**src/rtl/chord_pkg.sv**
```systemverilog
// Shared types and constants for the polyphonic chord mixer.
// Holds the mixer state encoding, note/duration widths and sizing helpers.
package chord_pkg;

  typedef enum logic [1:0] {
    IDLE,
    WAIT,
    ACCUM,
    OUT
  } mix_state_e;

  localparam int NOTE_W = 6;
  localparam int DUR_W  = 6;

  // Accumulator wide enough to sum every voice without wrapping.
  function automatic int acc_width(input int sample_w,
                                   input int voices);
    return sample_w + $clog2(voices);
  endfunction

  function automatic longint sat_max(input int sample_w);
    return (longint'(1) <<< (sample_w - 1)) - 1;
  endfunction

  function automatic longint sat_min(input int sample_w);
    return -(longint'(1) <<< (sample_w - 1));
  endfunction

endpackage

```
**src/rtl/voice_allocator.sv**
```systemverilog
// Voice slot bookkeeping: busy mask, lowest-free pick,
// load strobe, acknowledge and sticky overflow.
module voice_allocator
  import chord_pkg::*;
#(
  parameter int NUM_VOICES = 4
) (
  input  logic                  clk,
  input  logic                  reset,
  input  logic                  play,
  input  logic                  load_note,
  input  logic [NOTE_W-1:0]     note_in,
  input  logic [DUR_W-1:0]      dur_in,
  input  logic [NUM_VOICES-1:0] voice_done,
  output logic                  load_ack,
  output logic [NUM_VOICES-1:0] voice_load,
  output logic [NOTE_W-1:0]     voice_note,
  output logic [DUR_W-1:0]      voice_dur,
  output logic [NUM_VOICES-1:0] voice_busy,
  output logic                  alloc_overflow
);

  logic [NUM_VOICES-1:0] busy_q, busy_d;
  logic [NUM_VOICES-1:0] load_q, load_d;
  logic [NUM_VOICES-1:0] pick;
  logic [NOTE_W-1:0]     note_q, note_d;
  logic [DUR_W-1:0]      dur_q, dur_d;
  logic                  ack_q, ack_d;
  logic                  ovf_q, ovf_d;
  logic                  found;

  always_comb begin
    pick  = '0;
    found = 1'b0;
    for (int v = 0; v < NUM_VOICES; v++) begin
      if (!busy_q[v] && !found) begin
        pick[v] = 1'b1;
        found   = 1'b1;
      end
    end
    busy_d = busy_q & ~voice_done;
    load_d = '0;
    ack_d  = 1'b0;
    note_d = note_q;
    dur_d  = dur_q;
    ovf_d  = ovf_q;
    if (play && load_note) begin
      ack_d = 1'b1;
      if (note_in != '0) begin
        if (found) begin
          load_d = pick;
          busy_d = busy_d | pick;
          note_d = note_in;
          dur_d  = dur_in;
        end else begin
          ovf_d = 1'b1;
        end
      end
    end
  end

  always_ff @(posedge clk) begin
    if (reset) begin
      busy_q <= '0;
      load_q <= '0;
      note_q <= '0;
      dur_q  <= '0;
      ack_q  <= 1'b0;
      ovf_q  <= 1'b0;
    end else begin
      busy_q <= busy_d;
      load_q <= load_d;
      note_q <= note_d;
      dur_q  <= dur_d;
      ack_q  <= ack_d;
      ovf_q  <= ovf_d;
    end
  end

  assign load_ack       = ack_q;
  assign voice_load     = load_q;
  assign voice_note     = note_q;
  assign voice_dur      = dur_q;
  assign voice_busy     = busy_q;
  assign alloc_overflow = ovf_q;

endmodule

```
**src/rtl/poly_chord_mixer.sv**
```systemverilog
// Polyphonic chord player: voice allocation plus a sequential
// one-voice-per-cycle mixer with gain shift and saturation.
module poly_chord_mixer
  import chord_pkg::*;
#(
  parameter int NUM_VOICES = 4,
  parameter int SAMPLE_W   = 16,
  parameter int GAIN_SHIFT = 2,
  parameter int TIMEOUT    = 255
) (
  input  logic                           clk,
  input  logic                           reset,
  input  logic                           play,
  input  logic                           load_note,
  input  logic [NOTE_W-1:0]              note_in,
  input  logic [DUR_W-1:0]               dur_in,
  output logic                           load_ack,
  output logic [NUM_VOICES-1:0]          voice_load,
  output logic [NOTE_W-1:0]              voice_note,
  output logic [DUR_W-1:0]               voice_dur,
  input  logic [NUM_VOICES-1:0]          voice_done,
  output logic [NUM_VOICES-1:0]          voice_busy,
  output logic                           alloc_overflow,
  input  logic                           generate_next_sample,
  input  logic [NUM_VOICES*SAMPLE_W-1:0] voice_sample,
  input  logic [NUM_VOICES-1:0]          voice_sample_ready,
  output logic signed [SAMPLE_W-1:0]     sample_out,
  output logic                           sample_ready,
  output logic                           timeout_flag
);

  localparam int ACC_W = acc_width(SAMPLE_W, NUM_VOICES);
  localparam int IDX_W = $clog2(NUM_VOICES);
  localparam int CNT_W = (TIMEOUT < 1) ? 1 : $clog2(TIMEOUT + 1);
  localparam logic signed [ACC_W-1:0] SAT_HI =
    ACC_W'(sat_max(SAMPLE_W));
  localparam logic signed [ACC_W-1:0] SAT_LO =
    ACC_W'(sat_min(SAMPLE_W));

  voice_allocator #(
    .NUM_VOICES(NUM_VOICES)
  ) u_alloc (
    .clk           (clk),
    .reset         (reset),
    .play          (play),
    .load_note     (load_note),
    .note_in       (note_in),
    .dur_in        (dur_in),
    .voice_done    (voice_done),
    .load_ack      (load_ack),
    .voice_load    (voice_load),
    .voice_note    (voice_note),
    .voice_dur     (voice_dur),
    .voice_busy    (voice_busy),
    .alloc_overflow(alloc_overflow)
  );

  mix_state_e                  state_q, state_d;
  logic [NUM_VOICES-1:0]       mask_q, mask_d;
  logic [NUM_VOICES-1:0]       rdy_q, rdy_d;
  logic signed [SAMPLE_W-1:0]  samp_q [NUM_VOICES];
  logic signed [SAMPLE_W-1:0]  samp_d [NUM_VOICES];
  logic [CNT_W-1:0]            cnt_q, cnt_d;
  logic [IDX_W-1:0]            idx_q, idx_d;
  logic signed [ACC_W-1:0]     acc_q, acc_d;
  logic signed [ACC_W-1:0]     term, shr;
  logic signed [SAMPLE_W-1:0]  out_q, out_d;
  logic                        srdy_q, srdy_d;
  logic                        to_q, to_d;
  logic                        lat_en;

  always_comb begin
    state_d = state_q;
    mask_d  = mask_q;
    rdy_d   = rdy_q;
    samp_d  = samp_q;
    cnt_d   = cnt_q;
    idx_d   = idx_q;
    acc_d   = acc_q;
    out_d   = out_q;
    srdy_d  = 1'b0;
    to_d    = to_q;
    term    = '0;
    shr     = '0;
    lat_en  = 1'b0;
    unique case (state_q)
      IDLE: begin
        if (generate_next_sample) begin
          mask_d  = voice_busy;
          rdy_d   = '0;
          cnt_d   = '0;
          lat_en  = 1'b1;
          state_d = WAIT;
        end
      end
      WAIT: begin
        lat_en = 1'b1;
        if ((rdy_q & mask_q) == mask_q) begin
          acc_d   = '0;
          idx_d   = '0;
          state_d = ACCUM;
        end else if (cnt_q == CNT_W'(TIMEOUT)) begin
          to_d    = 1'b1;
          acc_d   = '0;
          idx_d   = '0;
          state_d = ACCUM;
        end else begin
          cnt_d = cnt_q + CNT_W'(1);
        end
      end
      ACCUM: begin
        term = {{(ACC_W-SAMPLE_W){samp_q[idx_q][SAMPLE_W-1]}},
                samp_q[idx_q]};
        if (mask_q[idx_q] && rdy_q[idx_q]) begin
          acc_d = acc_q + term;
        end
        if (idx_q == IDX_W'(NUM_VOICES - 1)) begin
          state_d = OUT;
        end else begin
          idx_d = idx_q + IDX_W'(1);
        end
      end
      OUT: begin
        shr = acc_q >>> GAIN_SHIFT;
        if (!play) begin
          out_d = '0;
        end else if (shr > SAT_HI) begin
          out_d = SAT_HI[SAMPLE_W-1:0];
        end else if (shr < SAT_LO) begin
          out_d = SAT_LO[SAMPLE_W-1:0];
        end else begin
          out_d = shr[SAMPLE_W-1:0];
        end
        srdy_d  = 1'b1;
        state_d = IDLE;
      end
      default: state_d = IDLE;
    endcase
    // Ready latches OR in after the request clears them.
    if (lat_en) begin
      for (int v = 0; v < NUM_VOICES; v++) begin
        if (voice_sample_ready[v]) begin
          samp_d[v] = voice_sample[v*SAMPLE_W +: SAMPLE_W];
          rdy_d[v]  = 1'b1;
        end
      end
    end
  end

  always_ff @(posedge clk) begin
    if (reset) begin
      state_q <= IDLE;
      mask_q  <= '0;
      rdy_q   <= '0;
      cnt_q   <= '0;
      idx_q   <= '0;
      acc_q   <= '0;
      out_q   <= '0;
      srdy_q  <= 1'b0;
      to_q    <= 1'b0;
      for (int v = 0; v < NUM_VOICES; v++) begin
        samp_q[v] <= '0;
      end
    end else begin
      state_q <= state_d;
      mask_q  <= mask_d;
      rdy_q   <= rdy_d;
      cnt_q   <= cnt_d;
      idx_q   <= idx_d;
      acc_q   <= acc_d;
      out_q   <= out_d;
      srdy_q  <= srdy_d;
      to_q    <= to_d;
      for (int v = 0; v < NUM_VOICES; v++) begin
        samp_q[v] <= samp_d[v];
      end
    end
  end

  assign sample_out   = out_q;
  assign sample_ready = srdy_q;
  assign timeout_flag = to_q;

endmodule

```
**config.mk**
```make
export PLATFORM = asap7
export DESIGN_NAME = poly_chord_mixer
export DESIGN_NICKNAME = d
export VERILOG_FILES = /design/src/rtl/chord_pkg.sv /design/src/rtl/voice_allocator.sv /design/src/rtl/poly_chord_mixer.sv
export SDC_FILE = /design/constraint.sdc
export NUM_CORES = 1
export LEC_CHECK = 0
export BUFFER_PORTS_ARGS = -buffer_cell BUFx4_ASAP7_75t_R
export CAP_MARGIN = 25
export CORE_MARGIN = 0.5
export CORE_UTILIZATION = 63
export CORNER = TC
export CTS_CLUSTER_SIZE = 24
export DETAILED_ROUTE_END_ITERATION = 12
export PLACE_DENSITY_LB_ADDON = 0.2
export REMOVE_ABC_BUFFERS = 1
export SLEW_MARGIN = 20
export SYNTH_ARGS = -nofsm -noshare
export SYNTH_HDL_FRONTEND = slang
export SYNTH_SLANG_ARGS = --single-unit
```
**constraint.sdc**
```tcl
# times in ps, capacitances in fF
create_clock -name clk -period 824 [get_ports clk]
set_input_delay 123.6 -clock clk [delete_from_list [all_inputs] [get_ports clk]]
set_output_delay 123.6 -clock clk [all_outputs]
set_load 10 [all_outputs]
```
# Yosys cells after proc, flatten, opt, wreduce, memory -nomap -nowiden
# Index checks and enable logic that the tools add are counted.
# classes
n_reduce_logical,27
n_bitwise,9
muxes,48
addsub,3
eq_ne,13
magnitude_cmp,4
# ops
cell,count
2-to-1 mux 16 bit,5
2-to-1 mux 18 bit,3
case mux 18 bit (2 select lines),1
binary-select mux 16 bit (select 2 bit),1
2-to-1 mux 4 bit,6
2-to-1 mux 8 bit,3
adder 18 x 16 -> 18 bit,1
AND reduction 3 bit,6
"greater-than comparator 16 bit, second input constant",1
"less-than comparator 16 bit, second input constant",1
2-to-1 mux 1 bit,16
case mux 8 bit (2 select lines),1
2-to-1 mux 2 bit,7
"!= test 2 bit, second input constant",6
AND reduction 2 bit,5
"adder 8 x 1 -> 8 bit, second input constant",1
AND 4 bit,2
"equality test 8 bit, second input constant",1
case mux 2 bit (4 select lines),1
"equality test 2 bit, second input constant",3
nonzero test 6 bit,1
logical AND 1 bit,5
logical NOT 1 bit,5
binary-select mux 1 bit (select 2 bit),2
16 further kinds,20
# word_totals
ff_bits,142
output_inout_bits,40
input_bits,89
wordCells,123

# Longest topological paths before layout
# depth
ltp_word,13
mapped_depth,12
mapped_depth_nobuf,9

# Modules after synthesis
# A second synthesis with hierarchy kept.
# unflattened
hier_cells,868
area_unflattened_um2,112.835
# by_module_without_submodules
mod,area_per_inst_um2,seq_area_each_um2,n_inst,cells_per_inst
poly_chord_mixer,98.765,34.992,1,752
voice_allocator,14.070,6.415,1,116

# Worst setup path before layout
# Ideal clock, no wire load.
# synth_timing
path_type,register to register
startpoint,register idx_q[1]
endpoint,register acc_q[12]
stages_incl_launch_ff,12
synth_period_minus_slack_ps,400.5
setup_ps,21.4
setup_slack_ps,423.5
required_ps,802.6
n_path_buf,3
arrival_time_ps,379.0
path_cell_list,DFFHQNx1 > BUFx6f > BUFx12f > BUFx6f > OA211x2 > OR3x1 > AO22x2 > OR4x1 > AND2x2 > AND3x1 > OR5x1 > NAND3x1
# synth_between
elab_chain_cells,7
elab_cells_between_ends,14
classes_between,1 x add/sub; 1 x eq/ne; 9 x mux; 1 x bitwise; 2 x reduce/logical
# synth_lines
item,line_no,rtl
from (decl),poly_chord_mixer.sv:64,"logic [IDX_W-1:0] idx_q, idx_d;"
from (signal assigned),poly_chord_mixer.sv:169,idx_q <= idx_d;
inverter 2 -> 3 bit (implied by the code),poly_chord_mixer.sv:113,samp_q[idx_q]};
binary-select mux 16 bit (select 2 bit),poly_chord_mixer.sv:113,
2-to-1 mux 16 bit (implied by the code) (2 in a row),poly_chord_mixer.sv:113,
adder 18 x 16 -> 18 bit,poly_chord_mixer.sv:115,acc_d = acc_q + term;
2-to-1 mux 18 bit,poly_chord_mixer.sv:114,if (mask_q[idx_q] && rdy_q[idx_q]) begin
case mux 18 bit (2 select lines),poly_chord_mixer.sv:86,unique case (state_q)
to (signal assigned),poly_chord_mixer.sv:157,acc_q <= '0;
to (signal assigned),poly_chord_mixer.sv:170,acc_q <= acc_d;
to (decl),poly_chord_mixer.sv:65,"logic signed [ACC_W-1:0] acc_q, acc_d;"
# Several ways; a longest one is shown, not always the timed one. The select of a mux whose other input is x is not followed.
# A chain may end at the register's enable or synchronous reset.

# Worst setup path after layout
# layout_timing
startpoint,register idx_q[1]
endpoint,register acc_q[16]
# layout_between
elab_chain_cells,7
elab_cells_between_ends,14
classes_between,1 x add/sub; 1 x eq/ne; 9 x mux; 1 x bitwise; 2 x reduce/logical
# layout_lines
item,line_no
inverter 2 -> 3 bit (implied by the code),"poly_chord_mixer.sv:112, poly_chord_mixer.sv:113"
binary-select mux 16 bit (select 2 bit),"poly_chord_mixer.sv:112, poly_chord_mixer.sv:113"
2-to-1 mux 16 bit (implied by the code) (2 in a row),"poly_chord_mixer.sv:112, poly_chord_mixer.sv:113"
adder 18 x 16 -> 18 bit,poly_chord_mixer.sv:115
2-to-1 mux 18 bit,poly_chord_mixer.sv:114
case mux 18 bit (2 select lines),poly_chord_mixer.sv:86
# Several ways; a longest one is shown, not always the timed one. The select of a mux whose other input is x is not followed.

==> reports/results.md <==
## Status
- run status: completed

## Clock network
- number of buffers inserted by hold repair at cts: 0
- CTS-repair resized insts: 0
- htree depth: 4
- maximum buffer depth of the clock tree: 2
- Root Buffer: BUFx4_ASAP7_75t_R
- CTS tree: done
- total CTS buffers: 17
- buffer count from post-CTS setup fixing: 0
- TritonCTS Sinks: 142
- clock latency on the worst-skew pair: 85 ps
- Clk pin slew, worst setup/hold paths: 16 ps

## Routing
- number of design rule violations left after detail routing: 0
- via/cell ratio: 7.79
- Vias: 8546
- violation count after the first detailed-routing iteration: 189
- Pre-antenna DRT Iters: 4
- remaining antenna violation count: 0
- sum of routed wire length over all layers: 2.24 mm
- per-cell routed wire length: 2.04 um

## Synth
- top cell type's share of synthesized area: 0.364
- most numerous cell types in the synthesized netlist: DFFHQNx1_ASAP7_75t_R (142), OA211x2_ASAP7_75t_R (113), INVx1_ASAP7_75t_R (102)
- Netlist cell types: 40
- sequential area share after synthesis: 0.364
- cell count after synthesis: 894
- cell taking the most area after synthesis: DFFHQNx1_ASAP7_75t_R
- register bit total from synthesis: 142
- post-synthesis average cell area: 0.127 um^2
- share of flip-flops with an asynchronous set or reset after synthesis: 0
- synthesis warning total: 1
- most used flip-flop cell after synthesis: DFFHQNx1_ASAP7_75t_R
- netlist area before placement: 114 um^2
- most frequently used cell type in the post-synthesis netlist: DFFHQNx1_ASAP7_75t_R
- leading cell types by total area after synthesis: DFFHQNx1_ASAP7_75t_R (36%), OA211x2_ASAP7_75t_R (12%), NAND2x1_ASAP7_75t_R (7.8%)

## Placement
- GP Congestion: 0.557
- cell total after placement: 1065
- DP HPWL: 1.59 mm
- PortBufs: 128

## Layout
- final antenna diode count: 0
- Layout Area Growth over Synthesis: 15.8%
- fraction of layout cells with a size suffix above 1: 0.391
- total number of nets in the final design: 1076
- final core utilization: 0.744
- Finished Layout Cells: 1097

## Floorplan
- num rows: 49
- die footprint: 209 um^2
- die outline width: 14.4 um
- core box area: 177 um^2
- height of the chip: 14.4 um
- number of top-level pins: 129
- starting density of the core: 0.642

## Setup path
- Crit Path Class: reg2reg
- biggest cell delay along the critical path: 104 ps
- Buf+Inv Stages, Crit Path: 1
- endpoint of the most critical register-to-register path: acc_q[16]
- origin of the critical flop-to-flop path: idx_q[1]
- Worst path most repeated cell: OA211x2_ASAP7_75t_R
- cell class contributing the biggest share of worst-path delay: simple AND/OR/NAND/NOR gates
- kind of end point of the critical path: register
- depth of the worst register-to-register path: 10
- internal reg-to-reg setup slack: 312 ps
- arrival time of the worst setup path: 589 ps
- critical path peak fanout: 28
- critical-path cell list: BUFx3 -> NAND2x1 -> OA211x2 -> NOR2x1 -> XNOR2x2 -> AND4x1 -> OA211x2 -> OR4x1 -> OA211x2 -> OR3x1
- required arrival time at the worst endpoint: 901 ps
- slowest stage cell on the critical path: DFFHQNx2_ASAP7_75t_R
- startpoint class of the critical path: register

## STA
- post-route worst hold slack: 52.4 ps
- number of setup violations in the final report: 0
- RSZ-0062 raised after global routing: false
- highest attainable clock frequency: 1950 MHz
- number of max-slew violations in the final report: 0
- worst clock skew: 5.59 ps
- Final Hold Vio Count: 0
- Tightest Pin Transition: 215 ps
- shortest clock period the worst path allows after layout: 512 ps
- Total Neg Setup Slack: 0 ps
- final worst path period share: 0.621
- worst max-slew margin expressed relative to the limit: 0.328

## Worst hold path
- WHS Endpoint: sample_out[10]
- worst min-delay path category: reg2reg
- HP Start: sample_out[10]
- hold path cells: 1

## Pwr
- worst IR drop on VDD: 2310 uV
- overall power of the completed layout: 0.628 mW
- PwrDens: 4770 mW/mm^2
- standby leakage power: 127 nW

## Global route
- number of global-route vias before repair: 7611
- residual overflow from global routing: 0
- all-layer global routing usage: 0.131
- first-pass GRT wire length: 3.56 mm
- pin count of the biggest net entering global routing: 60

## Run
- total of max-cap violations: 0

==> worst max-delay path by stage <==
stage                    startpoint          to  cells after the start
2_1_floorplan              idx_q[1]   acc_q[14]                      9
3_3_place_gp   generate_next_sample  samp_q[36]                      7
3_5_place_dp   generate_next_sample  samp_q[35]                      7
4_1_cts                    idx_q[1]   acc_q[16]                     10
5_1_grt                    idx_q[1]   acc_q[16]                     10
6_report                   idx_q[1]   acc_q[16]                     10
==> layer usage <==
| layer | routed length (um) | track usage | vias to the layer above |
|---|---|---|---|
| M1 | - | - | 3334 |
| M2 | 897 | 0.338 | 4535 |
| M3 | 1010 | 0.236 | 590 |
| M4 | 253 | 0.0321 | 87 |
| M5 | 75 | 0.0407 | 0 |
| M6 | 0 | 0 | 0 |
| M7 | 0 | 0 | - |
==> kinds of logic (layout without fill, tap and decap cells) <==
kind of cell	Yosys count	in the layout	synth area share
compound gates	284	284	0.294
simple gates	277	277	0.223
buf+inv	163	268	0.0827
flops	142	142	0.364
xor+xnor	17	17	0.0241
fa+ha+maj	11	11	0.0127
==> flip-flops by register name, summed over array words and instances, names as in the netlist, 4 cells and up <==
signal	count
acc_q	18
cnt_q	8
mask_q	4
rdy_q	4
samp_q	64
sample_out	16
u_alloc.voice_busy	4
u_alloc.voice_dur	6
u_alloc.voice_load	4
u_alloc.voice_note	6
==> power by group <==
part	total, mW	leakage (nW)	internal, mW	switching (mW)
Clock	0.232	9.15	0.145	0.0873
Combinational	0.149	85.7	0.0703	0.0786
Sequential	0.247	31.7	0.234	0.0132
Total	0.628	127	0.449	0.179
==> metrics by stage <==
step,area (um^2),setup WS (ps)
finish,132,312
global route,132,301
CTS,132,318
detailed placement,125,278
global placement,125,283
floorplan,109,271
==> area by class of cell <==
class | instances | area, um^2
inverter | 103 | 4.56
sequential | 142 | 41.4
clock inverter | 6 | 0.831
timing repair buffer | 134 | 13.6
tap | 98 | 2.86
clock buffer | 25 | 5.53
multi-input combinational | 589 | 63.0
fill | 864 | 45.3
==> layout by cell type, fill, tap and decap left out, types with 23 or more instances in the layout <==
master,instances
OA211x2_ASAP7_75t_R,113
AO21x1_ASAP7_75t_R,62
OR3x1_ASAP7_75t_R,41
BUFx4_ASAP7_75t_R,129
AND2x2_ASAP7_75t_R,32
AND3x1_ASAP7_75t_R,31
NAND2x1_ASAP7_75t_R,101
INVx1_ASAP7_75t_R,101
DFFHQNx1_ASAP7_75t_R,141
NOR2x1_ASAP7_75t_R,23
OA21x2_ASAP7_75t_R,28
Note: power is estimated with default switching activity, not from simulation.
